==> src/rtl/pim_req_arbiter.sv <==
// Round-robin front end that merges NUM_PORTS requesters onto one in-order DDR3 channel.
// Optional macro PIM_ARB_PRIO0_EN gives port 0 strict priority over the round-robin ports.
module pim_req_arbiter #(
    parameter int NUM_PORTS = 4,
    parameter int ADDR_W    = 32,
    parameter int DATA_W    = 512,
    parameter int MAX_OUTST = 4,
    parameter int CNT_W     = 32,
    localparam int PW       = (NUM_PORTS > 1) ? $clog2(NUM_PORTS) : 1,
    localparam int AW       = $clog2(MAX_OUTST),
    localparam int OW       = AW + 1
) (
    input  logic                        clk,
    input  logic                        rst_n,
    input  logic [NUM_PORTS-1:0]        up_req_valid,
    output logic [NUM_PORTS-1:0]        up_req_ready,
    input  logic [NUM_PORTS*ADDR_W-1:0] up_req_addr,
    output logic [NUM_PORTS-1:0]        up_resp_valid,
    input  logic [NUM_PORTS-1:0]        up_resp_ready,
    output logic [DATA_W-1:0]           up_resp_data,
    output logic                        dn_req_valid,
    input  logic                        dn_req_ready,
    output logic [ADDR_W-1:0]           dn_req_addr,
    input  logic                        dn_resp_valid,
    output logic                        dn_resp_ready,
    input  logic [DATA_W-1:0]           dn_resp_data,
    output logic [NUM_PORTS*CNT_W-1:0]  grant_count,
    output logic [CNT_W-1:0]            stall_count,
    output logic [OW-1:0]               outstanding,
    output logic                        spurious_resp
);

    localparam logic [OW-1:0] FULL_CNT = OW'(MAX_OUTST);

    logic [PW-1:0]    rr_ptr;
    logic [PW-1:0]    grant;
    logic [PW-1:0]    next_rr;
    logic [PW-1:0]    head;
    logic [PW-1:0]    tag_mem [MAX_OUTST];
    logic [AW-1:0]    wr_ptr;
    logic [AW-1:0]    rd_ptr;
    logic [OW-1:0]    count;
    logic [CNT_W-1:0] gcnt [NUM_PORTS];
    logic             full;
    logic             empty;
    logic             any_req;
    logic             push;
    logic             pop;

    assign full    = (count == FULL_CNT);
    assign empty   = (count == '0);
    assign any_req = |up_req_valid;
    assign head    = tag_mem[rd_ptr];

    // First requester at or after rr_ptr, wrapping; port 0 may pre-empt the scan.
    always_comb begin
        logic found;
        int   idx;
        grant = '0;
        found = 1'b0;
        idx   = 0;
`ifdef PIM_ARB_PRIO0_EN
        if (up_req_valid[0]) begin
            found = 1'b1;
        end
`endif
        for (int k = 0; k < NUM_PORTS; k++) begin
            idx = int'(rr_ptr) + k;
            if (idx >= NUM_PORTS) idx = idx - NUM_PORTS;
            if (!found && up_req_valid[idx]) begin
                grant = PW'(idx);
                found = 1'b1;
            end
        end
    end

    assign next_rr = (int'(grant) == NUM_PORTS - 1) ? '0 : grant + 1'b1;

    always_comb begin
        dn_req_valid  = any_req & ~full;
        dn_req_addr   = up_req_addr[grant*ADDR_W +: ADDR_W];
        up_req_ready  = '0;
        if (dn_req_valid && dn_req_ready) up_req_ready[grant] = 1'b1;

        up_resp_data  = dn_resp_data;
        up_resp_valid = '0;
        if (dn_resp_valid && !empty) up_resp_valid[head] = 1'b1;
        dn_resp_ready = ~empty & up_resp_ready[head];
    end

    assign push        = dn_req_valid & dn_req_ready;
    assign pop         = dn_resp_valid & dn_resp_ready;
    assign outstanding = count;

    always_comb begin
        grant_count = '0;
        for (int i = 0; i < NUM_PORTS; i++) begin
            grant_count[i*CNT_W +: CNT_W] = gcnt[i];
        end
    end

    // Tag storage carries no reset; occupancy and pointers alone define validity.
    always_ff @(posedge clk) begin
        if (push) tag_mem[wr_ptr] <= grant;
    end

    always_ff @(posedge clk or negedge rst_n) begin
        if (!rst_n) begin
            rr_ptr        <= '0;
            wr_ptr        <= '0;
            rd_ptr        <= '0;
            count         <= '0;
            stall_count   <= '0;
            spurious_resp <= 1'b0;
            for (int i = 0; i < NUM_PORTS; i++) gcnt[i] <= '0;
        end else begin
            if (push) begin
                wr_ptr      <= wr_ptr + 1'b1;
                gcnt[grant] <= gcnt[grant] + 1'b1;
`ifdef PIM_ARB_PRIO0_EN
                if (grant != '0) rr_ptr <= next_rr;
`else
                rr_ptr <= next_rr;
`endif
            end
            if (pop) rd_ptr <= rd_ptr + 1'b1;
            case ({push, pop})
                2'b10:   count <= count + 1'b1;
                2'b01:   count <= count - 1'b1;
                default: count <= count;
            endcase
            if (any_req && full) stall_count <= stall_count + 1'b1;
            if (dn_resp_valid && empty) spurious_resp <= 1'b1;
        end
    end

endmodule

==> config.mk <==
export PLATFORM = ihp-sg13g2
export DESIGN_NAME = pim_req_arbiter
export DESIGN_NICKNAME = d
export VERILOG_FILES = /design/src/rtl/pim_req_arbiter.sv
export SDC_FILE = /design/constraint.sdc
export NUM_CORES = 1
export LEC_CHECK = 0
export BUFFER_PORTS_ARGS = -buffer_cell sg13g2_buf_2
export CAP_MARGIN = 40
export CELL_PAD_IN_SITES_DETAIL_PLACEMENT = 1
export CELL_PAD_IN_SITES_GLOBAL_PLACEMENT = 1
export CORE_AREA = 25 25 437 440
export CTS_BUF_LIST = sg13g2_buf_16
export CTS_CLUSTER_DIAMETER = 200
export DETAILED_ROUTE_END_ITERATION = 8
export DIE_AREA = 0 0 462 465
export PLACE_DENSITY_LB_ADDON = 0.1
export SLEW_MARGIN = 15
export SYNTH_ARGS = -nofsm -noshare
export SYNTH_HDL_FRONTEND = slang
export SYNTH_SLANG_ARGS = --single-unit
==> constraint.sdc <==
create_clock -name clk -period 5.45 [get_ports clk]
set_input_delay 0.2725 -clock clk [delete_from_list [all_inputs] [get_ports clk]]
set_output_delay 0.2725 -clock clk [all_outputs]
set_load 0.01 [all_outputs]
==> impl_metrics.ini <==
[place]
post-place-cells = 1192
dp_hpwl_um = 101000
dp_slack_ps = 1680
gp_congestion = 0.603
port_buffers = 345
place_area_mm2 = 0.0202

[flow_run]
maxCapViolCount = 0

[yosys]
synth_warnings = 1
netlist_instances = 1328
synthFlopType = dfrbpq_1
synth_comb_area_leader = buffers and inverters
synthXorXnorAreaFrac_pct = 5.28
ys_seq_elements = 178
yosys.area_share.simple_pct = 10.8
syn_area_mm2 = 0.0206
synth.yosys.seq_area_share_pct = 42.3
yosysUniqueCellTypes = 32
synthMuxAreaShare_pct = 15.0
synth-compound-area-share_pct = 5.15
syn_avg_cell_area_um2 = 15.5

[timing]
setup_slack_ps = 1910
rsz0062_at_grt = no
relSlewSlack_pct = 67.4
hold_ws_ps = 195
setup_viol = 0
finalSetupTns_ps = 0
slew_viol_final = 0
min_period_ps = 3540
fmax_mhz = 282
hold_viol_final = 0
worst_pin_slew_ps = 816
drv_fanout = 1
skew_ps = 20.9
min_period_over_period_pct = 65.0

[grt]
antenna_found_initial = 2
grt_pass1_wl_um = 141000
first_global_vias = 10200
grt_max_degree = 17
grtUsageTotal_pct = 6.77
overflow = 0

[pwr]
p_seq_share_pct = 37.9
clkPwrFrac_pct = 28.0
switching_share_pct = 31.3
powerDensity_mw_per_mm2 = 299
leakage_nw = 9230
power.internal_mw = 4.60
vdd_drop_max_mv = 2.02
comb_power_share_pct = 34.1
p_switching_mw = 2.10
power_mw = 6.71

[status]
violations = fanout limit
outcome = finished, violations left

[floorplanning]
num_io_pins = 1370
initial_utilization_pct = 12.2
fp-row-count = 109
die_h_um = 465
taps = 0
core_mm2 = 0.169
die_w_um = 462
die-area_mm2 = 0.215

[routing]
ant_nets = 0
metal2_length_um = 48100
wl_metal3_um = 51300
num_vias = 8829
first_pass_iters = 4
finalWirelength_um = 115000
wl_metal4_um = 7650
viasPerCell = 7.04
wl_per_cell_um = 91.6
first_iter_violations = 384
drc = 0

[cts]
root_buffer = buf_16
htree_levels = 5
clock_path_buffers = 3
cts.clk_slew.worst_paths_ps = 20
cts.sinks = 178
hold_buffers = 0
clk_latency_ps = 320
post-cts-setup-buffers = 0
cts_tree = built
post_cts_resized = 0
cts_buffers = 49

[setup_path]
cpLargestDelayFamily = simple AND/OR/NAND/NOR gates
max_stage_delay_ps = 510
crit_buf_inv = 4
arrival_ps = 3710
worst_ep_required_time_ps = 5620
crit_fanout = 8
worst_path_most_repeated_cell = buf_1
start_kind = register
slowest_stage = and4_1
cp_cell_sequence = inv_1 > a21oi_1 > and4_1 > buf_1 > buf_1 > buf_1 > mux4_1 > nor4_1 > nand4_1 > nor4_1 > xnor2_1 > a21oi_1
end_kind = register
path_class = reg2reg

[layout]
final_cell_mix = buf_2 (345), dfrbpq_1 (178), nor2_1 (118), a21oi_1 (103), buf_1 (86)
layout_commonest_cell = buf_2
design_area_mm2 = 0.0225
n_antenna_cell = 0
fillers = 12700
finalNetCount = 1895
drive_above_1_share_pct = 31.8
stdcell_count = 1255
fin_util_pct = 13.3
area_delta_synth_final_pct = 9.03

[worst_hold_path]
holdCritPathClass = in2reg
[layer usage]
metal | vias up | track usage, % | part of all wire [%]
Metal3 | 391 | 10.9 | 45
Metal5 | - | 1.70 | 6.9
Metal2 | 4361 | 12.4 | 42
Metal4 | 102 | 2.13 | 6.7
Metal1 | 3975 | - | -
[final timing paths]
| check | slack, ps | startpoint | to | depth (start not counted) |
|---|---|---|---|---|
| worst min-delay path | 190 | dn_resp_valid | spurious_resp | 2 |
| min in group asynchronous | 350 | rst_n | grant_count[79] | 2 |
| worst max register to register | 1910 | rr_ptr[1] | grant_count[126] | 12 |
| max in group asynchronous | 3850 | rst_n | stall_count[15] | 6 |
| worst min register to register | 280 | grant_count[63] | grant_count[63] | 1 |
| worst max-delay path | 1910 | rr_ptr[1] | grant_count[126] | 12 |
[layout make-up]
class / count / area, µm² / area share, %
clock buffers: 49 / 2220 / 9.89
clock inverters: 14 / 76.2 / 0.339
inverters: 31 / 169 / 0.751
multi-input cells: 544 / 7480 / 33.3
flip-flops and latches: 178 / 8720 / 38.8
tie cells: 8 / 58.1 / 0.258
repair buffers: 431 / 3750 / 16.7
[power by group through the flow]
stage          sequential (mW)  clock (mW)  combinational [mW]
6_report                  2.54        1.88                2.29
5_1_grt                   2.60        1.98                2.55
4_1_cts                   2.57        1.92                2.39
3_5_place_dp              2.58           0                2.37
3_3_place_gp              2.60           0                2.37
2_1_floorplan             2.49           0                1.44
[cell families (layout without fill, tap and decap cells)]
logic type,after synthesis,after routing
buffers and inverters,605,525
and+or+nand+nor,259,259
DFF,178,178
AOI/OAI and AO/OA,116,116
muxes,94,94
xor gates and xnor gates,75,75
other,1,8
[state kept, by name, summed over array words and instances (netlist names)]
signal	flops
grant_count	128
outstanding	3
tag_mem	8
rd_ptr	2
rr_ptr	2
wr_ptr	2
spurious_resp	1
stall_count	32
[synthesized netlist by cell type (8+ instances only)]
library cell  instances  area, µm²
nand3_1              27        245
nor3_1               12        109
a21oi_1             103        934
nor2_1              118        856
nor4_1                9       98.0
xnor2_1              50        726
mux2_1               24        435
mux4_1               70       2670
xor2_1               25        363
dfrbpq_1            178       8720
o21ai_1              10       90.7
nand4_1              22        240
inv_1                31        169
nand2_1              34        247
buf_2                 8       72.6
buf_1               560       4060
and2_1               13        118
(Power assumes the default switching activity.)
